This run uses the ASAP7 PDK with modified .lib files. The gates' delay, capacitance and power values were changed, so the results differ from those of the original ASAP7. The other PDK files (.lef, .gds, wire RC) are unchanged.

[src/rtl/dsm_interp.sv]
// dsm_interp: linear-interpolating upsampler in front of a 2nd-order
// delta-sigma DAC stage.
//
// Input samples arrive at the low rate over a valid/ready handshake and are
// buffered in a small FIFO. A divider produces the modulator tick strobe, and
// on every tick a value linearly interpolated between the previous and the
// current sample is registered onto dout. One sample spans 2**OSR_LOG2 ticks.
//
// Parameters
//   CKE_DIV    clocks per modulator tick (>= 2)
//   OSR_LOG2   log2 of ticks per input sample (1..8)
//   FIFO_DEPTH input FIFO entries (power of two, >= 2)
//
// Ports
//   clk       system clock
//   rst       asynchronous active-low reset
//   en        run enable for tick generation and interpolation
//   s_valid   input sample valid
//   s_ready   FIFO can accept a sample (not full)
//   s_data    signed 16-bit input sample
//   dout      signed interpolated value, to DAC din
//   cke       one-cycle modulator tick strobe, to DAC cke
//   underrun  one-cycle pulse: FIFO was empty at a sample boundary
//   level     current FIFO occupancy
module dsm_interp #(
    parameter int CKE_DIV    = 8,
    parameter int OSR_LOG2   = 6,
    parameter int FIFO_DEPTH = 4
) (
    input  logic                          clk,
    input  logic                          rst,
    input  logic                          en,
    input  logic                          s_valid,
    output logic                          s_ready,
    input  logic signed [15:0]            s_data,
    output logic signed [15:0]            dout,
    output logic                          cke,
    output logic                          underrun,
    output logic [$clog2(FIFO_DEPTH):0]   level
);

    localparam int CW = (CKE_DIV > 1) ? $clog2(CKE_DIV) : 1;
    localparam int AW = $clog2(FIFO_DEPTH);
    localparam int LW = AW + 1;
    localparam int PW = 17 + OSR_LOG2;

    localparam logic [CW-1:0]       CNT_LAST   = CW'(CKE_DIV - 1);
    localparam logic [LW-1:0]       DEPTH_LVL  = LW'(FIFO_DEPTH);
    localparam logic [OSR_LOG2-1:0] PHASE_LAST = {OSR_LOG2{1'b1}};

    // tick generator state
    logic [CW-1:0]       cnt_r;
    logic                cke_r;

    // interpolator state
    logic [OSR_LOG2-1:0] phase_r;
    logic signed [15:0]  prev_r;
    logic signed [15:0]  cur_r;
    logic signed [15:0]  dout_r;
    logic                underrun_r;

    // FIFO state
    logic [15:0]         mem_r [FIFO_DEPTH];
    logic [AW-1:0]       wptr_r;
    logic [AW-1:0]       rptr_r;
    logic [LW-1:0]       level_r;
    logic                ready_r;

    // combinational helpers
    logic                boundary_s;
    logic                push_s;
    logic                pop_s;
    logic [LW-1:0]       level_nxt_s;
    logic signed [16:0]  diff_s;
    logic signed [PW-1:0] diff_x_s;
    logic signed [PW-1:0] phase_x_s;
    logic signed [PW-1:0] prod_s;
    logic signed [PW-1:0] interp_s;
    logic                unused_s;

    assign boundary_s = cke_r && (phase_r == PHASE_LAST);
    assign push_s     = s_valid && ready_r;
    // Only entries resident before this edge can be popped: no bypass.
    assign pop_s      = boundary_s && (level_r != LW'(0));

    // Next FIFO occupancy from the push/pop pair.
    always_comb begin
        level_nxt_s = level_r;
        case ({push_s, pop_s})
            2'b10:   level_nxt_s = level_r + LW'(1);
            2'b01:   level_nxt_s = level_r - LW'(1);
            default: level_nxt_s = level_r;
        endcase
    end

    // Interpolated value prev + floor((cur-prev)*phase / 2**OSR_LOG2).
    always_comb begin
        diff_s    = 17'sd0;
        diff_x_s  = '0;
        phase_x_s = '0;
        prod_s    = '0;
        interp_s  = '0;
        diff_s    = $signed({cur_r[15], cur_r}) - $signed({prev_r[15], prev_r});
        diff_x_s  = PW'(diff_s);
        phase_x_s = PW'({1'b0, phase_r});
        prod_s    = diff_x_s * phase_x_s;
        interp_s  = PW'(prev_r) + (prod_s >>> OSR_LOG2);
    end

    // The result always lies between prev and cur, so the bits above 15 are
    // pure sign copies and carry no information.
    assign unused_s = ^interp_s[PW-1:16];

    // Tick divider: cke is high for the cycle after cnt reaches its last value.
    always_ff @(posedge clk or negedge rst) begin
        if (!rst) begin
            cnt_r <= CW'(0);
            cke_r <= 1'b0;
        end else if (en) begin
            cnt_r <= (cnt_r == CNT_LAST) ? CW'(0) : (cnt_r + CW'(1));
            cke_r <= (cnt_r == CNT_LAST);
        end else begin
            cnt_r <= CW'(0);
            cke_r <= 1'b0;
        end
    end

    // Per-tick interpolation, sample-boundary handover and underrun flag.
    always_ff @(posedge clk or negedge rst) begin
        if (!rst) begin
            phase_r    <= OSR_LOG2'(0);
            prev_r     <= 16'sd0;
            cur_r      <= 16'sd0;
            dout_r     <= 16'sd0;
            underrun_r <= 1'b0;
        end else begin
            underrun_r <= 1'b0;
            if (cke_r) begin
                // dout uses the pre-boundary prev/cur on the boundary tick.
                dout_r <= interp_s[15:0];
                if (boundary_s) begin
                    prev_r <= cur_r;
                    if (pop_s) begin
                        cur_r <= mem_r[rptr_r];
                    end else begin
                        underrun_r <= 1'b1;
                    end
                end
            end
            if (!en) begin
                phase_r <= OSR_LOG2'(0);
            end else if (cke_r) begin
                phase_r <= phase_r + OSR_LOG2'(1);
            end
        end
    end

    // FIFO pointers, occupancy and registered ready (not full next cycle).
    always_ff @(posedge clk or negedge rst) begin
        if (!rst) begin
            wptr_r  <= AW'(0);
            rptr_r  <= AW'(0);
            level_r <= LW'(0);
            ready_r <= 1'b1;
        end else begin
            if (push_s) begin
                wptr_r <= wptr_r + AW'(1);
            end
            if (pop_s) begin
                rptr_r <= rptr_r + AW'(1);
            end
            level_r <= level_nxt_s;
            ready_r <= (level_nxt_s != DEPTH_LVL);
        end
    end

    // FIFO storage; contents are don't-care until written, pointers gate reads.
    always_ff @(posedge clk) begin
        if (push_s) begin
            mem_r[wptr_r] <= s_data;
        end
    end

    assign s_ready  = ready_r;
    assign dout     = dout_r;
    assign cke      = cke_r;
    assign underrun = underrun_r;
    assign level    = level_r;

endmodule

[config.mk]
export PLATFORM = asap7
export DESIGN_NAME = dsm_interp
export DESIGN_NICKNAME = d
export VERILOG_FILES = /design/src/rtl/dsm_interp.sv
export SDC_FILE = /design/constraint.sdc
export NUM_CORES = 1
export LEC_CHECK = 0
export BUFFER_PORTS_ARGS = -buffer_cell BUFx2_ASAP7_75t_R
export CORE_MARGIN = 0.5
export CORE_UTILIZATION = 52
export CORNER = TC
export CTS_BUF_LIST = BUFx16f_ASAP7_75t_R
export CTS_CLUSTER_DIAMETER = 40
export CTS_CLUSTER_SIZE = 20
export DETAILED_ROUTE_END_ITERATION = 8
export PLACE_DENSITY = 0.71
export SYNTH_ARGS = -nofsm -noshare
export SYNTH_HDL_FRONTEND = slang
export SYNTH_SLANG_ARGS = --single-unit
export TC_NLDM_LIB_FILES = /design/modified/asap7sc7p5t_AO_RVT_TT_nldm_211120.lib /design/modified/asap7sc7p5t_INVBUF_RVT_TT_nldm_220122.lib /design/modified/asap7sc7p5t_OA_RVT_TT_nldm_211120.lib /design/modified/asap7sc7p5t_SIMPLE_RVT_TT_nldm_211120.lib /design/modified/asap7sc7p5t_SEQ_RVT_TT_nldm_220123.lib
[constraint.sdc]
# times in ps, capacitances in fF
create_clock -name clk -period 2110 [get_ports clk]
set_input_delay 211 -clock clk [delete_from_list [all_inputs] [get_ports clk]]
set_output_delay 211 -clock clk [all_outputs]
set_load 0.5 [all_outputs]
[asap7_excerpts/config.mk]
# Some lines of asap7/config.mk
# The design's config.mk overrides what is set with ?=.
export DONT_USE_CELLS          = *x1p*_ASAP7* *xp*_ASAP7*
export DONT_USE_CELLS          += SDF* ICG*
export IO_PLACER_H             ?= M4
export IO_PLACER_V             ?= M5
export MIN_ROUTING_LAYER       ?= M2
export MIN_CLK_ROUTING_LAYER   ?= M4
export MAX_ROUTING_LAYER       ?= M7
[asap7_excerpts/tech.lef]
# Some lines of asap7/lef/asap7_tech_1x_201209.lef
LAYER M1
  TYPE ROUTING ;
  DIRECTION VERTICAL ;
  PITCH 0.036 ;
  WIDTH 0.018 ;
END M1
LAYER M2
  TYPE ROUTING ;
  DIRECTION HORIZONTAL ;
  WIDTH 0.018 ;
  PITCH 0.045 0.036 ;
END M2
LAYER M3
  TYPE ROUTING ;
  DIRECTION VERTICAL ;
  PITCH 0.036 ;
  WIDTH 0.018 ;
END M3
LAYER M4
  TYPE ROUTING ;
  DIRECTION HORIZONTAL ;
  PITCH 0.048 ;
  WIDTH 0.024 ;
END M4
LAYER M5
  TYPE ROUTING ;
  DIRECTION VERTICAL ;
  PITCH 0.048 ;
  WIDTH 0.024 ;
END M5
LAYER M6
  TYPE ROUTING ;
  DIRECTION HORIZONTAL ;
  PITCH 0.064 ;
  WIDTH 0.032 ;
END M6
LAYER M7
  TYPE ROUTING ;
  DIRECTION VERTICAL ;
  PITCH 0.064 ;
  WIDTH 0.032 ;
  TYPE ROUTING ;
  DIRECTION VERTICAL ;
END M7
# Some lines of asap7/lef/asap7sc7p5t_28_R_1x_220121a.lef
SITE asap7sc7p5t
  CLASS CORE ;
  SIZE 0.054 BY 0.270 ;
END asap7sc7p5t
[asap7_excerpts/setRC.tcl]
# Some lines of asap7/setRC.tcl
# Resistance in kohm and capacitance in fF, per um of wire. Final timing uses extracted values instead.
set_layer_rc -layer M2 -resistance 4.62311E-02 -capacitance 1.84542E-01
set_layer_rc -layer M3 -resistance 3.63251E-02 -capacitance 1.53955E-01
set_layer_rc -layer M4 -resistance 2.03083E-02 -capacitance 1.89434E-01
set_layer_rc -layer M5 -resistance 1.93005E-02 -capacitance 1.71593E-01
set_layer_rc -layer M6 -resistance 1.18619E-02 -capacitance 1.76146E-01
set_layer_rc -layer M7 -resistance 1.25311E-02 -capacitance 1.47030E-01
set_wire_rc -signal -resistance 3.23151E-02 -capacitance 1.73323E-01
set_wire_rc -clock -resistance 5.13971E-02 -capacitance 1.44549E-01
[asap7_excerpts/modified/cells.lib]
/* modified .lib: these are not the original PDK's values */
/* Excerpt of the modified library that the flow read. It holds, for a selection of cell families,
   the type with the most total area after synthesis (run 1). It also covers part of the worst setup
   path after synthesis (run 1). Delay tables are given for some arcs of that path, cut to the rows
   and columns near its slews and loads. Of an arc's conditions, only those that set its delay on
   the path are kept. Further tables are examples, with their first few index points only. All files
   have the units and conditions of the first. Other cells, attributes and tables are omitted. */
/* /design/modified/asap7sc7p5t_AO_RVT_TT_nldm_211120.lib (modified) */
library (asap7sc7p5t_AO_RVT_TT_nldm_211120) {
  delay_model : table_lookup;
  capacitive_load_unit (1,ff);
  leakage_power_unit : "1pW";
  time_unit : "1ps";
  voltage_unit : "1V";
  nom_voltage : 0.7;
  lu_table_template (delay_template_7x7_x1) {
    variable_1 : input_net_transition;
    variable_2 : total_output_net_capacitance;
  }
  cell (AO21x1_ASAP7_75t_R) {
    area : 0.08748;
    leakage_power () {
      value : 74.0131;
    }
    pin (Y) {
      direction : output;
      function : "(A1 * A2) + (B)";
    }
    pin (A1) {
      direction : input;
      capacitance : 0.528224;
    }
    pin (A2) {
      direction : input;
      capacitance : 0.541519;
    }
    pin (B) {
      direction : input;
      capacitance : 0.5422;
    }
  }
  cell (AO221x1_ASAP7_75t_R) {
    area : 0.1458;
    pin (Y) {
      direction : output;
      function : "(A1 * A2) + (B1 * B2) + (C)";
      timing () {
        related_pin : "B2";
        timing_sense : positive_unate;
        timing_type : combinational;
        when : "(A1 * !A2 * B1 * !C)";
        cell_fall (delay_template_7x7_x1) {
          index_1 ("10, 20");
          index_2 ("0.72, 1.44");
          values ( \
            "28.7274, 32.323", \
            "31.5795, 35.1808" \
          );
        }
      }
    }
    pin (A1) {
      direction : input;
      capacitance : 0.448314;
    }
    pin (A2) {
      direction : input;
      capacitance : 0.415726;
    }
    pin (B1) {
      direction : input;
      capacitance : 0.491944;
    }
    pin (B2) {
      direction : input;
      capacitance : 0.460706;
    }
    pin (C) {
      direction : input;
      capacitance : 0.457575;
    }
  }
}
/* /design/modified/asap7sc7p5t_INVBUF_RVT_TT_nldm_220122.lib (modified) */
library (asap7sc7p5t_INVBUF_RVT_TT_nldm_211120) {
  lu_table_template (delay_template_7x7_x1) {
    variable_1 : input_net_transition;
    variable_2 : total_output_net_capacitance;
  }
  cell (BUFx2_ASAP7_75t_R) {
    area : 0.0729;
    leakage_power () {
      value : 62.756;
    }
    pin (Y) {
      direction : output;
      function : "A";
    }
    pin (A) {
      direction : input;
      capacitance : 0.609078;
    }
  }
  cell (BUFx3_ASAP7_75t_R) {
    area : 0.08748;
    pin (Y) {
      direction : output;
      function : "A";
      timing () {
        related_pin : "A";
        timing_sense : positive_unate;
        timing_type : combinational;
        cell_fall (delay_template_7x7_x1) {
          index_1 ("5, 10, 20");
          index_2 ("1.44, 2.88");
          values ( \
            "12.4796, 14.15", \
            "13.7497, 15.4248", \
            "16.5169, 18.1773" \
          );
        }
      }
    }
    pin (A) {
      direction : input;
      capacitance : 0.717733;
    }
  }
  cell (INVx1_ASAP7_75t_R) {
    area : 0.04374;
    leakage_power () {
      value : 25.0678;
    }
    pin (Y) {
      direction : output;
      function : "!A";
      timing () {
        related_pin : "A";
        timing_sense : negative_unate;
        timing_type : combinational;
        cell_fall (delay_template_7x7_x1) {
          index_1 ("10, 20, 40");
          index_2 ("1.44, 2.88");
          values ( \
            "10.8708, 15.8754", \
            "14.3105, 19.6898", \
            "19.0702, 26.304" \
          );
        }
      }
    }
    pin (A) {
      direction : input;
      capacitance : 0.564134;
    }
  }
}
/* /design/modified/asap7sc7p5t_OA_RVT_TT_nldm_211120.lib (modified) */
library (asap7sc7p5t_OA_RVT_TT_nldm_211120) {
  lu_table_template (delay_template_7x7_x1) {
    variable_1 : input_net_transition;
    variable_2 : total_output_net_capacitance;
  }
  cell (OA211x2_ASAP7_75t_R) {
    area : 0.11664;
    pin (Y) {
      direction : output;
      function : "(A1 * B * C) + (A2 * B * C)";
      timing () {
        related_pin : "A2";
        timing_sense : positive_unate;
        timing_type : combinational;
        cell_fall (delay_template_7x7_x1) {
          index_1 ("10, 20, 40");
          index_2 ("1.44, 2.88");
          values ( \
            "31.9004, 35.7402", \
            "34.7197, 38.5553", \
            "41.1804, 44.9684" \
          );
        }
      }
    }
    pin (A1) {
      direction : input;
      capacitance : 0.458806;
    }
    pin (A2) {
      direction : input;
      capacitance : 0.485894;
    }
    pin (B) {
      direction : input;
      capacitance : 0.370183;
    }
    pin (C) {
      direction : input;
      capacitance : 0.380187;
    }
  }
  cell (OA21x2_ASAP7_75t_R) {
    area : 0.10206;
    leakage_power () {
      value : 131.588;
    }
    pin (Y) {
      direction : output;
      function : "(A1 * B) + (A2 * B)";
    }
    pin (A1) {
      direction : input;
      capacitance : 0.521403;
    }
    pin (A2) {
      direction : input;
      capacitance : 0.549798;
    }
    pin (B) {
      direction : input;
      capacitance : 0.538295;
    }
  }
}
/* /design/modified/asap7sc7p5t_SIMPLE_RVT_TT_nldm_211120.lib (modified) */
library (asap7sc7p5t_SIMPLE_RVT_TT_nldm_211120) {
  lu_table_template (delay_template_7x7_x1) {
    variable_1 : input_net_transition;
    variable_2 : total_output_net_capacitance;
  }
  power_lut_template (power_template_7x7_x1) {
    variable_1 : input_transition_time;
    variable_2 : total_output_net_capacitance;
  }
  cell (AND2x2_ASAP7_75t_R) {
    area : 0.08748;
    leakage_power () {
      value : 113.837;
    }
    pin (Y) {
      direction : output;
      function : "(A * B)";
      timing () {
        related_pin : "A";
        timing_sense : positive_unate;
        timing_type : combinational;
        cell_fall (delay_template_7x7_x1) {
          index_1 ("20, 40");
          index_2 ("1.44, 2.88");
          values ( \
            "23.386, 26.249", \
            "29.4954, 32.4408" \
          );
        }
      }
    }
    pin (A) {
      direction : input;
      capacitance : 0.575158;
    }
    pin (B) {
      direction : input;
      capacitance : 0.626323;
    }
  }
  cell (FAx1_ASAP7_75t_R) {
    area : 0.20412;
    leakage_power () {
      value : 137.923;
    }
    pin (CON) {
      direction : output;
      function : "(!A * !B) + (!A * !CI) + (!B * !CI)";
      internal_power () {
        related_pin : "CI";
        when : "(!A * B)";
        rise_power (power_template_7x7_x1) {
          index_1 ("5, 10");
          index_2 ("0.72, 1.44");
          values ( \
            "0.17906, 0.179755", \
            "0.177794, 0.178406" \
          );
        }
      }
    }
    pin (SN) {
      direction : output;
      function : "(A * B * !CI) + (A * !B * CI) + (!A * B * CI) + (!A * !B * !CI)";
    }
    pin (A) {
      direction : input;
      capacitance : 1.58946;
    }
    pin (B) {
      direction : input;
      capacitance : 1.73714;
    }
    pin (CI) {
      direction : input;
      capacitance : 1.30018;
    }
  }
  cell (MAJx2_ASAP7_75t_R) {
    area : 0.13122;
    pin (Y) {
      direction : output;
      function : "(A * B) + (A * C) + (B * C)";
      timing () {
        related_pin : "C";
        timing_sense : positive_unate;
        timing_type : combinational;
        when : "(!A * B)";
        cell_fall (delay_template_7x7_x1) {
          index_1 ("5, 10, 20, 40");
          index_2 ("1.44, 2.88");
          values ( \
            "33.8783, 38.3175", \
            "35.9093, 40.3539", \
            "39.5076, 43.9534", \
            "46.0273, 50.4589" \
          );
        }
      }
    }
    pin (A) {
      direction : input;
      capacitance : 0.519928;
    }
    pin (B) {
      direction : input;
      capacitance : 0.981108;
    }
    pin (C) {
      direction : input;
      capacitance : 0.834339;
    }
  }
  cell (NAND2x1_ASAP7_75t_R) {
    area : 0.08748;
    leakage_power () {
      value : 52.9166;
    }
    pin (Y) {
      direction : output;
      function : "(!A) + (!B)";
      timing () {
        related_pin : "A";
        timing_sense : negative_unate;
        timing_type : combinational;
        cell_rise (delay_template_7x7_x1) {
          index_1 ("5, 10");
          index_2 ("0.72, 1.44");
          values ( \
            "14.0091, 18.0108", \
            "16.3249, 20.4579" \
          );
        }
      }
    }
    pin (A) {
      direction : input;
      capacitance : 1.15851;
    }
    pin (B) {
      direction : input;
      capacitance : 1.15869;
    }
  }
  cell (NOR2x1_ASAP7_75t_R) {
    area : 0.08748;
    leakage_power () {
      value : 57.444;
    }
    pin (Y) {
      direction : output;
      function : "(!A * !B)";
      timing () {
        related_pin : "A";
        timing_sense : negative_unate;
        timing_type : combinational;
        cell_rise (delay_template_7x7_x1) {
          index_1 ("5, 10");
          index_2 ("0.72, 1.44, 2.88");
          values ( \
            "12.7247, 16.5714, 24.1493", \
            "14.7862, 18.6633, 26.2806" \
          );
        }
      }
    }
    pin (A) {
      direction : input;
      capacitance : 1.05143;
    }
    pin (B) {
      direction : input;
      capacitance : 1.06804;
    }
  }
  cell (OR2x2_ASAP7_75t_R) {
    area : 0.08748;
    leakage_power () {
      value : 78.0967;
    }
    pin (Y) {
      direction : output;
      function : "(A) + (B)";
    }
    pin (A) {
      direction : input;
      capacitance : 0.456045;
    }
    pin (B) {
      direction : input;
      capacitance : 0.468688;
    }
  }
  cell (OR5x1_ASAP7_75t_R) {
    area : 0.11664;
    pin (Y) {
      direction : output;
      function : "(A) + (B) + (C) + (D) + (E)";
      timing () {
        related_pin : "D";
        timing_sense : positive_unate;
        timing_type : combinational;
        cell_fall (delay_template_7x7_x1) {
          index_1 ("10, 20, 40");
          index_2 ("0.72, 1.44");
          values ( \
            "39.8685, 43.8216", \
            "41.6267, 45.5642", \
            "44.7146, 48.6635" \
          );
        }
      }
    }
    pin (A) {
      direction : input;
      capacitance : 0.464995;
    }
    pin (B) {
      direction : input;
      capacitance : 0.4227;
    }
    pin (C) {
      direction : input;
      capacitance : 0.421205;
    }
    pin (D) {
      direction : input;
      capacitance : 0.421772;
    }
    pin (E) {
      direction : input;
      capacitance : 0.45535;
    }
  }
  cell (TIEHIx1_ASAP7_75t_R) {
    area : 0.04374;
    leakage_power () {
      value : 0.561173;
    }
    pin (H) {
      direction : output;
      function : "1";
    }
  }
  cell (XNOR2x2_ASAP7_75t_R) {
    area : 0.16038;
    leakage_power () {
      value : 182.133;
    }
    pin (Y) {
      direction : output;
      function : "(A * B) + (!A * !B)";
      timing () {
        related_pin : "B";
        timing_sense : negative_unate;
        timing_type : combinational;
        when : "!A";
        cell_rise (delay_template_7x7_x1) {
          index_1 ("20, 40, 80");
          index_2 ("1.44, 2.88");
          values ( \
            "24.8689, 27.3808", \
            "28.6284, 31.1381", \
            "33.8246, 36.3399" \
          );
        }
      }
      internal_power () {
        related_pin : "B";
        when : "!A";
        rise_power (power_template_7x7_x1) {
          index_1 ("5, 10");
          index_2 ("1.44, 2.88, 5.76");
          values ( \
            "0.391753, 0.398023, 0.404185", \
            "0.388586, 0.394596, 0.400532" \
          );
        }
      }
    }
    pin (A) {
      direction : input;
      capacitance : 1.11855;
    }
    pin (B) {
      direction : input;
      capacitance : 1.0814;
    }
  }
}
/* /design/modified/asap7sc7p5t_SEQ_RVT_TT_nldm_220123.lib (modified) */
library (asap7sc7p5t_SEQ_RVT_TT_nldm_220123) {
  lu_table_template (delay_template_7x7) {
    variable_1 : input_net_transition;
    variable_2 : total_output_net_capacitance;
  }
  power_lut_template (passive_power_template_7x1) {
    variable_1 : input_transition_time;
  }
  cell (DFFASRHQNx1_ASAP7_75t_R) {
    area : 0.37908;
    leakage_power () {
      value : 164.476;
    }
    pin (QN) {
      direction : output;
      function : "IQN";
      timing () {
        related_pin : "CLK";
        timing_sense : non_unate;
        timing_type : rising_edge;
        cell_rise (delay_template_7x7) {
          index_1 ("5, 10, 20");
          index_2 ("2.88, 5.76");
          values ( \
            "53.3013, 64.8691", \
            "54.7189, 66.2875", \
            "57.477, 69.0415" \
          );
        }
      }
    }
    pin (CLK) {
      direction : input;
      capacitance : 0.592511;
      internal_power () {
        when : "(!D * !RESETN * !SETN * !QN)";
        rise_power (passive_power_template_7x1) {
          index_1 ("5, 10, 20");
          values ( \
            "0.245653, 0.242979, 0.23849" \
          );
        }
      }
    }
    pin (D) {
      direction : input;
      capacitance : 0.718949;
    }
    pin (RESETN) {
      direction : input;
      capacitance : 0.946931;
    }
    pin (SETN) {
      direction : input;
      capacitance : 1.3817;
    }
    ff (IQN,IQNN) {
      clear : "!SETN";
      clocked_on : "CLK";
      next_state : "!D";
      preset : "!RESETN";
    }
  }
}
(results with the modified .lib)
### After elaboration in Yosys (flattened, before gate mapping)

Memories as Yosys holds them, arrays and structs flattened. A register that Yosys moved wholly into a read port is not among the register bits.
Cells that the tools add are included.

| cells by class | value |
|---|---|
| add/subtract/negate cells | 8 |
| multipliers | 1 |
| divide/modulo/power cells | 0 |
| $lt $le $gt $ge | 0 |
| equality and inequality tests | 6 |
| shift operators | 0 |
| multiplexer cells | 11 |
| bitwise logic cells | 0 |
| reductions and logical operators | 7 |

Operator list:

| cell | count |
|---|---|
| 17-bit by 7-bit multiplier with 22-bit output | 1 |
| 16-bit by 16-bit subtractor with 17-bit output | 1 |
| 16-bit adder | 1 |
| 6-bit two-way mux | 2 |
| 3-bit by 1-bit adder with 3-bit output (second input constant) | 2 |
| 6-bit by 1-bit adder with 6-bit output (second input constant) | 1 |
| 6-bit equality test (second input constant) | 1 |
| 1-bit two-way mux | 6 |
| 3-bit two-way mux | 2 |
| 3-bit one-hot mux with 2 select lines | 1 |
| 2-bit by 1-bit adder with 2-bit output (second input constant) | 2 |
| 3-bit equality test (second input constant) | 1 |
| 1-bit logical AND | 3 |
| 3-bit inequality test (second input constant) | 1 |
| 3-bit AND reduction | 1 |
| 3-bit nonzero test | 1 |
| 3-bit by 1-bit subtractor with 3-bit output (second input constant) | 1 |
| 2-bit by 1-bit equality test with 1-bit output (second input constant) | 1 |
| 2-bit equality test (second input constant) | 1 |
| 2-bit by 1-bit inequality test with 1-bit output (second input constant) | 1 |
| 2-bit AND reduction | 1 |
| 1-bit logical NOT | 1 |

| storage, ports and cells | value |
|---|---|
| register bits after elaboration | 51 |
| bits in latches | 0 |
| bits in writable memories | 64 |
| bits in read-only memories | 0 |
| word-level logic and storage cells | 44 |
| memories | 1 |

Memories:

| name | depth | bits a word | read ports | clocked after memory_dff | write ports | RTL line | RTL |
|---|---|---|---|---|---|---|---|
| mem_r | 4 | 16 | 1 | 1 | 1 | 63 | `logic [15:0] mem_r [FIFO_DEPTH];` |

### Logic depth before layout (Yosys ltp)

Gate-level depths: netlist (run 1).

| depth | value |
|---|---|
| depth in word-level cells | 6 |
| mapped depth | 40 |
| mapped depth without buffers | 38 |

### Worst setup path before layout (run 1)

No wires, ideal clock.

| path | value |
|---|---|
| path kind | reg2reg |
| start point | register cur_r[2] (read register of mem_r) |
| end point | register dout_r[15], in the netlist dout[15] |
| arrival time | 1449.6 ps |
| required time | 2104.0 ps |
| path slack | 654.3 ps |
| cell stages (with the launch flop) | 37 |
| buffers on the path | 2 |
| cells stage by stage | DFFASRHQNx1 INVx1 OA211x2 OR3x1 MAJx2 MAJx2 MAJx2 MAJx2 MAJx2 MAJx2 MAJx2 AO221x1 NAND2x1 MAJx2 MAJx2 FAx1 BUFx2 NAND2x1 FAx1 FAx1 INVx1 FAx1 INVx1 FAx1 MAJx2 MAJx2 MAJx2 AND2x2 MAJx2 INVx1 FAx1 XNOR2x2 AOI221x1 OA21x2 OA211x2 OR5x1 BUFx3 |

| between the ends | value |
|---|---|
| cells in the longest elaborated chain, start to end | 3 |

Ends and longest elaborated chain:

| element | RTL line | RTL |
|---|---|---|
| start: declaration | 58 | `logic signed [15:0] cur_r;` |
| 16-bit by 16-bit subtractor with 17-bit output | 103 | `diff_s = $signed({cur_r[15], cur_r}) - $signed({prev_r[15], prev_r});` |
| 17-bit by 7-bit multiplier with 22-bit output | 106 | `prod_s = diff_x_s * phase_x_s;` |
| 16-bit adder | 107 | `interp_s = PW'(prev_r) + (prod_s >>> OSR_LOG2);` |
| end signal: assignment | 140 | `dout_r <= interp_s[15:0];` |
| end: declaration | 59 | `logic signed [15:0] dout_r;` |

Every way passes these cells.
A chain may end at the register's enable or synchronous reset.

### Final worst setup path (run 1)

Ends and elaborated chain as after synthesis.

### Use of the excerpt's cells after synthesis (run 1)

Instances and area:

| cell type | count | area (µm²) |
|---|---|---|
| DFFASRHQNx1 | 67 | 25.398 |
| FAx1 | 67 | 13.676 |
| XNOR2x2 | 76 | 12.189 |
| NOR2x1 | 113 | 9.885 |
| INVx1 | 192 | 8.398 |
| AO21x1 | 94 | 8.223 |
| NAND2x1 | 90 | 7.873 |
| AND2x2 | 74 | 6.474 |
| OA21x2 | 57 | 5.817 |
| OA211x2 | 46 | 5.365 |
| OR2x2 | 54 | 4.724 |
| MAJx2 | 32 | 4.199 |
| BUFx2 | 56 | 4.082 |
| AO221x1 | 14 | 2.041 |
| OR5x1 | 4 | 0.467 |
| BUFx3 | 4 | 0.350 |
| TIEHIx1 | 1 | 0.044 |
| other types (30) | 303 | 48.493 |
| all cells | 1344 | 167.699 |

### Worst setup path after synthesis (run 1), arc by arc

No wires, ideal clock.

| start of the path | value |
|---|---|
| path kind | reg2reg |
| launch clock arrival | 0.0 ps |

Arc by arc:

| cell type | timing arc | edge in and out | input slew (ps) | load capacitance (fF) | cell delay (ps) | output arrival (ps) |
|---|---|---|---|---|---|---|
| DFFASRHQNx1 | CLK -> QN | rise -> rise | 0.0 | 3.87 | 55.8 | 55.8 |
| INVx1 | A -> Y | rise -> fall | 39.0 | 2.66 | 24.9 | 80.7 |
| OA211x2 | A2 -> Y | fall -> fall | 28.1 | 0.50 | 34.8 | 115.5 |
| OR3x1 | C -> Y | fall -> fall | 12.0 | 3.01 | 34.4 | 149.9 |
| MAJx2 | C -> Y | fall -> fall | 23.4 | 0.83 | 38.8 | 188.7 |
| MAJx2 | C -> Y | fall -> fall | 13.4 | 1.95 | 38.7 | 227.4 |
| MAJx2 | C -> Y | fall -> fall | 17.5 | 0.83 | 36.8 | 264.1 |
| MAJx2 | C -> Y | fall -> fall | 12.8 | 1.95 | 38.5 | 302.6 |
| MAJx2 | C -> Y | fall -> fall | 17.6 | 0.83 | 36.8 | 339.4 |
| MAJx2 | C -> Y | fall -> fall | 13.8 | 1.95 | 38.8 | 378.2 |
| MAJx2 | C -> Y | fall -> fall | 17.6 | 1.29 | 38.2 | 416.4 |
| AO221x1 | B2 -> Y | fall -> fall | 15.0 | 1.12 | 32.1 | 448.5 |
| [15 not listed] | -- | -- | -- | -- | -- | -- |
| MAJx2 | C -> Y | fall -> fall | 19.0 | 0.83 | 37.3 | 1113.5 |
| MAJx2 | C -> Y | fall -> fall | 15.5 | 2.59 | 41.5 | 1154.9 |
| AND2x2 | A -> Y | fall -> fall | 23.5 | 0.83 | 23.2 | 1178.2 |
| MAJx2 | C -> Y | fall -> fall | 7.6 | 0.56 | 32.2 | 1210.4 |
| INVx1 | A -> Y | fall -> rise | 13.7 | 1.30 | 13.2 | 1223.6 |
| FAx1 | CI -> SN | rise -> fall | 16.3 | 1.53 | 69.1 | 1292.7 |
| XNOR2x2 | B -> Y | fall -> rise | 49.9 | 2.52 | 31.8 | 1324.5 |
| AOI221x1 | C -> Y | rise -> fall | 14.1 | 0.53 | 12.0 | 1336.5 |
| OA21x2 | B -> Y | fall -> fall | 24.8 | 3.66 | 27.3 | 1363.8 |
| OA211x2 | A2 -> Y | fall -> fall | 18.6 | 0.42 | 31.6 | 1395.4 |
| OR5x1 | D -> Y | fall -> fall | 11.7 | 0.72 | 40.2 | 1435.6 |
| BUFx3 | A -> Y | fall -> fall | 14.1 | 0.72 | 14.0 | 1449.6 |

| end of the path | value |
|---|---|
| arrival time | 1449.6 ps |
| required time | 2104.0 ps |
| path slack | 654.3 ps |

(results with the modified .lib)
==> metrics.csv, run 1 <==
stage,metric,value,unit
detailed_routing,via count,11400,
detailed_routing,drt drc,0,
final_layout,Area Growth Syn to Fin,8.75,%
clock_tree,TritonCTS Buffers,17,
worst_setup_path,Critical Path RT,2148,ps
timing,Fin Setup TNS,0,ps
final_layout,Seq. cell area,44.1,um^2
timing,Final Max Tran Viols,0,
detailed_routing,drt total wl,3170,um
worst_setup_path,CP most frequent cell,MAJx2,
global_route,gr usage total,10.9,%
detailed_routing,post-DR wirelength/cell,2.03,um
clock_tree,Hold Buf Count CTS,0,
worst_setup_path,nature of the critical path endpoint,flip-flop,
clock_tree,Clock Sinks,131,
placement,# port buffers,41,
logic_synthesis,Main synth FF type,DFFASRHQNx1,
clock_tree,clock root cell,BUFx16f,
logic_synthesis,post-synthesis cell area,168,um^2
logic_synthesis,xor/xnor cell area share of the yosys netlist,10.1,%
placement,GP Congestion,0.559,
detailed_routing,post-route ant nets,0,
worst_setup_path,Critical Path Source Type,flip-flop,
final_layout,Filler Cells Inserted,1662,
floorplan,Rows,66,
logic_synthesis,post-synthesis sequential area ratio,26.3,%
timing,Relative slew margins,33.0,%
timing,fin crit share,73.8,%
timing,fmax,0.642,GHz
timing,Final Skew,12.2,ps
detailed_routing,drt pass-1 iters,4,
clock_tree,"Clk Latency, worst-skew pair",52,ps
logic_synthesis,area share of fa/ha/maj cells after synthesis,10.7,%
power,power per cell area,835,mW/mm^2
detailed_routing,Initial DRC Count,267,
timing,Worst Tran Pin Value,214,ps
logic_synthesis,simple logic cell fraction of the synthesized area,24.7,%
clock_tree,deepest clock path buffer count,2,
worst_setup_path,critical path arrival,1596,ps
floorplan,die width,19.0,um
clock_tree,CTS H-Tree Depth,4,
worst_setup_path,WS Path Type,flip-flop to flip-flop,
clock_tree,CTS tree,done,
flow_run,Max Cap Violations,0,
worst_setup_path,Critical Path Fanout Max,5,
hold_path,Min-Delay Path Class,flip-flop to flip-flop,
global_route,gr ovfl total,0,
worst_setup_path,CP max-delay cell,FAx1,
floorplan,Core ar.,319,um^2
timing,final setup fails,0,
floorplan,die height,19.0,um
final_layout,area taken by multi-input logic gates,110,um^2
global_route,global-route wire length before repair,5140,um
worst_setup_path,CP top delay family,adder cells,
logic_synthesis,combinational family with the most area after synthesis,simple AND/OR/NAND/NOR gates,
clock_tree,"CTS clk-pin slew, worst paths",11,ps
outcome,outcome,finished clean,
final_layout,Final nets,1502,
global_route,pin count of the biggest net entering global routing,47,
clock_tree,Post-CTS Setup Repair Bufs,0,
power,leakage power,116,nW
timing,Fin Hold WS,50.5,ps
detailed_routing,Via density,7.29,
final_layout,layout cell share with drive strength beyond 1,33.7,%
timing,RSZ-0062 raised after global routing,false,
logic_synthesis,Yosys warnings,1,
floorplan,initial core utilization,52.7,%
worst_setup_path,max incr delay on CP,116,ps
timing,"Hold Vio Cnt, Final",0,
final_layout,ANT cells,0,
clock_tree,CTS-repair resized insts,0,
placement,area post-placement,173,um^2
timing,minimum clock period,1558,ps
logic_synthesis,"Avg Cell Area, Syn",0.125,um^2
logic_synthesis,async set-reset flop share out of synthesis,51.1,%
logic_synthesis,"Distinct cells, synth",47,
logic_synthesis,#FFs+latches synth,131,
floorplan,full die area,359,um^2
global_route,vias in the first global route,10500,
floorplan,I/O Pins,42,
placement,detailed-placement wirelength estimate,2300,um
final_layout,final instance area,182,um^2
power,VDD IR max,852,uV
worst_setup_path,Buf/Inv on CP,4,
logic_synthesis,Compound-Gate Fraction of Synth Area,20.0,%
logic_synthesis,Mapped Cells,1344,
[per-layer routing]
layer	wire [um]	global-route usage, %	up-vias
M6	0	0	0
M3	1680	23.8	517
M5	38	1.86	0
M4	210	1.77	52
M1	-	-	4353
M2	1240	25.5	6458
M7	0	0	-
[path summary, 6_finish.rpt]
path | from | cells after the start | to | slack [ps]
worst max-delay path | cur_r[2]$_DFFE_PN0P_ | 36 | dout[15]$_DFFE_PN0P_ | 552
worst min-delay path | cur_r[15]$_DFFE_PN0P_ | 1 | cur_r[15]$_DFFE_PN0P_ | 51
worst max register to register | cur_r[2]$_DFFE_PN0P_ | 36 | dout[15]$_DFFE_PN0P_ | 552
worst min register to register | cur_r[15]$_DFFE_PN0P_ | 1 | cur_r[15]$_DFFE_PN0P_ | 51
max in group asynchronous | rst | 2 | s_ready$_DFF_PN1_ | 1800
min in group asynchronous | rst | 1 | level[0]$_DFF_PN0_ | 179
[report_power, final]
group | leakage [nW] | internal, mW | switching (mW)
logic | 97.2 | 0.00162 | 0.00347
registers | 13.2 | 0.0539 | 0.000447
clock network | 5.27 | 0.0441 | 0.0487
total | 116 | 0.0997 | 0.0526
[cells in the final DEF (no fill, tap or decap), drive strengths merged, types with 46 or more instances in the layout]
master and count:
INV 199, NOR2 113, AO21 94, NAND2 91, XNOR2 76, AND2 74
BUF 69, FA 67, DFFASRHQN 67, TIEHI 67, DFFHQN 64, OA21 57
OR2 55, OR3 47, OA211 46
[cells in the mapped netlist, types with 11 or more instances]
master / n / area (um^2)
AND2x2: 74 / 6.47
AND3x1: 36 / 3.15
AND4x1: 11 / 1.12
AO21x1: 94 / 8.22
AO221x1: 14 / 2.04
AOI21x1: 24 / 2.80
BUFx2: 56 / 4.08
DFFASRHQNx1: 67 / 25.4
DFFHQNx1: 64 / 18.7
FAx1: 67 / 13.7
INVx1: 192 / 8.40
MAJx2: 32 / 4.20
NAND2x1: 90 / 7.87
NOR2x1: 113 / 9.89
OA211x2: 46 / 5.37
OA21x2: 57 / 5.82
OR2x2: 54 / 4.72
OR3x1: 47 / 4.11
XNOR2x2: 76 / 12.2
XOR2x2: 30 / 4.81
[cells by family after synthesis]
family,count (synthesis)
AO/OA/AOI/OAI,290
XOR/XNOR,106
adder cells (fa/ha/maj),99
buffers and inverters,260
flip-flops,131
other,1
AND/OR/NAND/NOR,457
[registers in the layout, summed over array words and instances, names as in the netlist]
register	flops
rptr_r	2
wptr_r	2
cur_r	16
s_ready	1
dout	16
phase_r	6
prev_r	16
level	3
mem_r	64
cke	1
underrun	1
cnt_r	3
[through the flow]
stage / total power, mW / setup WS (ps) / instances / util [%]
finish: 0.152 / 552 / 1560 / 57.3
global route: 0.156 / 493 / 1560 / 57.3
CTS: 0.154 / 401 / 1558 / 57.2
detailed placement: 0.0607 / 410 / 1526 / 54.3
global placement: 0.0606 / 439 / 1526 / 54.3
floorplan: 0.0582 / 654 / 1410 / -
[layout make-up]
| class | count | share of cell area [%] |
|---|---|---|
| multi-input combinational | 952 | 60.2 |
| clock buffer | 17 | 2.99 |
| inverter | 194 | 4.67 |
| sequential | 131 | 24.2 |
| clock inverter | 15 | 2.09 |
| tie | 67 | 1.61 |
| timing repair buffer | 52 | 2.16 |
| tap | 132 | 2.11 |
Power figures use the tool's default switching activity.
==> run 2: changes to the inputs <==
==> constraint.sdc (replaced) <==
# times in ps, capacitances in fF
create_clock -name clk -period 1500 [get_ports clk]
set_input_delay 150 -clock clk [delete_from_list [all_inputs] [get_ports clk]]
set_output_delay 150 -clock clk [all_outputs]
set_load 0.5 [all_outputs]
(results with the modified .lib)
==> run 2 against run 1 <==
Design area fell by 0.66%. Die area did not move. Clock-buffer cell count did not move. Via count fell by 0.61%. Final cell count rose by 0.38%. Largest cell class unchanged.
==> metrics.csv, run 2 (synthesis gave the netlist of run 1 again) <==
stage,metric,value,unit,change
outcome,outcome,finished clean,,unchanged
timing,Fin Hold WS,50.1,ps,was 50.5 ps
power,Sw Share,32.7,%,was 34.5%
worst_setup_path,CP max-delay cell,FAx1,,unchanged
clock_tree,deepest clock path buffer count,2,,unchanged
final_layout,post-route insts no fill,1566,,was 1560
power,sequential power share,37.6,%,was 35.7%
clock_tree,Clock Sinks,131,,unchanged
power,Switch Pwr,0.0667,mW,was 0.0526 mW
timing,Relative slew margins,32.9,%,was 33.0%
detailed_routing,post-DR wirelength/cell,1.99,um,was 2.03 um
detailed_routing,drt drc,0,,unchanged
detailed_routing,Via density,7.22,,was 7.29
power,clock power share,58.9,%,was 60.9%
clock_tree,TritonCTS Buffers,17,,unchanged
worst_setup_path,Critical Path Fanout Max,5,,unchanged
worst_setup_path,R2R Setup Slk,50,ps,was 552 ps
worst_setup_path,critical path arrival,1487,ps,was 1596 ps
final_layout,Area Growth Syn to Fin,8.03,%,was 8.75%
final_layout,Final nets,1508,,was 1502
power,Int Power,0.137,mW,was 0.0997 mW
floorplan,full die area,359,um^2,unchanged
global_route,gr usage total,10.9,%,about the same
floorplan,Core ar.,319,um^2,unchanged
global_route,vias in the first global route,10600,,was 10500
clock_tree,"Clk Latency, worst-skew pair",50,ps,was 52 ps
timing,"Hold Vio Cnt, Final",0,,unchanged
floorplan,die height,19.0,um,unchanged
placement,Inst Count DP,1528,,was 1526
floorplan,initial core utilization,52.7,%,unchanged
timing,fmax,0.690,GHz,was 0.642 GHz
clock_tree,clock root cell,BUFx16f,,unchanged
clock_tree,CTS H-Tree Depth,4,,unchanged
detailed_routing,drt total wl,3120,um,was 3170 um
detailed_routing,M3 WL,1640,um,was 1680 um
floorplan,Rows,66,,unchanged
power,VDD IR max,1250,uV,was 852 uV
final_layout,"most common cell after layout, fill and taps aside",INVx1,,unchanged
power,power per cell area,1120,mW/mm^2,was 835 mW/mm^2
power,Gate power share,3.5,%,was 3.4%
final_layout,ANT cells,0,,unchanged
timing,Final Max Tran Viols,0,,unchanged
timing,Worst Tran Pin Value,215,ps,was 214 ps
timing,fin crit share,96.7,%,was 73.8%
detailed_routing,via count,11300,,was 11400
placement,detailed-placement wirelength estimate,2300,um,about the same
worst_setup_path,nature of the critical path endpoint,flip-flop,,unchanged
clock_tree,CTS tree,done,,unchanged
detailed_routing,Initial DRC Count,181,,was 267
timing,minimum clock period,1450,ps,was 1558 ps
global_route,pin count of the biggest net entering global routing,47,,unchanged
worst_setup_path,Critical Path RT,1537,ps,was 2148 ps
detailed_routing,post-route ant nets,0,,unchanged
flow_run,Max Cap Violations,0,,unchanged
floorplan,die width,19.0,um,unchanged
clock_tree,Hold Buf Count CTS,0,,unchanged
final_layout,layout cell share with drive strength beyond 1,33.9,%,was 33.7%
power,Total Power,0.204,mW,was 0.152 mW
detailed_routing,M4 WL,227,um,was 210 um
timing,final setup fails,0,,unchanged
hold_path,Min-Delay Path Class,flip-flop to flip-flop,,unchanged
placement,GP Congestion,0.559,,about the same
final_layout,most frequent cells in the layout,"INVx1, NOR2x1, AO21x1",,unchanged
timing,RSZ-0062 raised after global routing,false,,unchanged
worst_setup_path,WS Path Type,flip-flop to flip-flop,,unchanged
final_layout,Largest Register,mem_r,,unchanged
floorplan,I/O Pins,42,,unchanged
worst_setup_path,max incr delay on CP,89,ps,was 116 ps
clock_tree,"CTS clk-pin slew, worst paths",10,ps,was 11 ps
global_route,gr ovfl total,0,,unchanged
worst_setup_path,Critical Path Source Type,flip-flop,,unchanged
power,leakage power,116,nW,about the same
detailed_routing,drt pass-1 iters,3,,was 4
final_layout,final core occ,56.9,%,was 57.3%
detailed_routing,M2 wire length,1190,um,was 1240 um
worst_setup_path,CP most frequent cell,MAJx2,,unchanged
timing,final worst slack,49.8,ps,was 552 ps
final_layout,max reg flops,64,,unchanged
placement,pre-CTS WS,-34.5,ps,was 410 ps
placement,# port buffers,41,,unchanged
global_route,global-route wire length before repair,5110,um,was 5140 um
timing,Final Skew,9.32,ps,was 12.2 ps
==> run 2: cell count changes in the layout (fill, tap and decap cells not counted), sizes merged <==
cell | before | now
BUF | 69 | 75
CKINVDC | 10 | 3
INV | 199 | 206
==> run 2: stage by stage <==
stage	TNS (ps)	cell area (um^2)
2_1_floorplan	0	171
3_3_place_gp	-1.41	173
3_5_place_dp	-34.5	173
4_1_cts	0	181
5_1_grt	0	181
6_report	0	181
==> run 2: layout make-up <==
class | instances | area [um^2]
multi-input combinational | 952 | 110
fill | 1677 | 137
tie | 67 | 2.93
clock buffer | 17 | 5.45
inverter | 194 | 8.53
clock inverter | 15 | 2.04
tap | 132 | 3.85
timing repair buffer | 58 | 4.48
sequential | 131 | 44.1
==> run 2: power by group through the flow <==
| stage | registers (mW) | clock network (mW) | logic [mW] |
|---|---|---|---|
| 3_3_place_gp | 0.0781 | 0 | 0.00713 |
| 2_1_floorplan | 0.0780 | 0 | 0.00388 |
| 5_1_grt | 0.0766 | 0.125 | 0.00769 |
| 6_report | 0.0767 | 0.120 | 0.00716 |
| 4_1_cts | 0.0767 | 0.121 | 0.00722 |
| 3_5_place_dp | 0.0781 | 0 | 0.00720 |
==> run 2: worst paths after layout <==
path	cells after the start	from	endpoint
worst min register to register	1	cur_r[15]$_DFFE_PN0P_	cur_r[15]$_DFFE_PN0P_
worst max register to register	37	cur_r[2]$_DFFE_PN0P_	dout[15]$_DFFE_PN0P_
max in group asynchronous	2	rst	s_ready$_DFF_PN1_
min in group asynchronous	1	rst	level[1]$_DFF_PN0_
worst min-delay path	1	cur_r[15]$_DFFE_PN0P_	cur_r[15]$_DFFE_PN0P_
worst max-delay path	37	cur_r[2]$_DFFE_PN0P_	dout[15]$_DFFE_PN0P_
==> run 2: per-layer routing <==
layer | vias up | share of wire [%] | track usage (%)
M7 | - | 0 | 0
M3 | 534 | 53 | 23.1
M2 | 6350 | 38 | 25.0
M1 | 4364 | - | -
M5 | 0 | 1.9 | 2.41
M6 | 0 | 0 | 0
M4 | 63 | 7.3 | 2.46
==> run 2: critical path, delay by kind of cell, from the launching register on <==
family / cells / cell delay [ps]
xor+xnor: 3 / 81
fa+ha+maj: 19 / 884
buf+inv: 5 / 101
simple gates: 8 / 239
flops: 1 / 62
compound gates: 2 / 67
==> run 2: timing repair <==
action                                  in CTS  in global routing
resized for setup                            0                  1
endpoints found under the setup margin       2                  1
setup buffers                                2                  4
pin swaps                                    3                  5
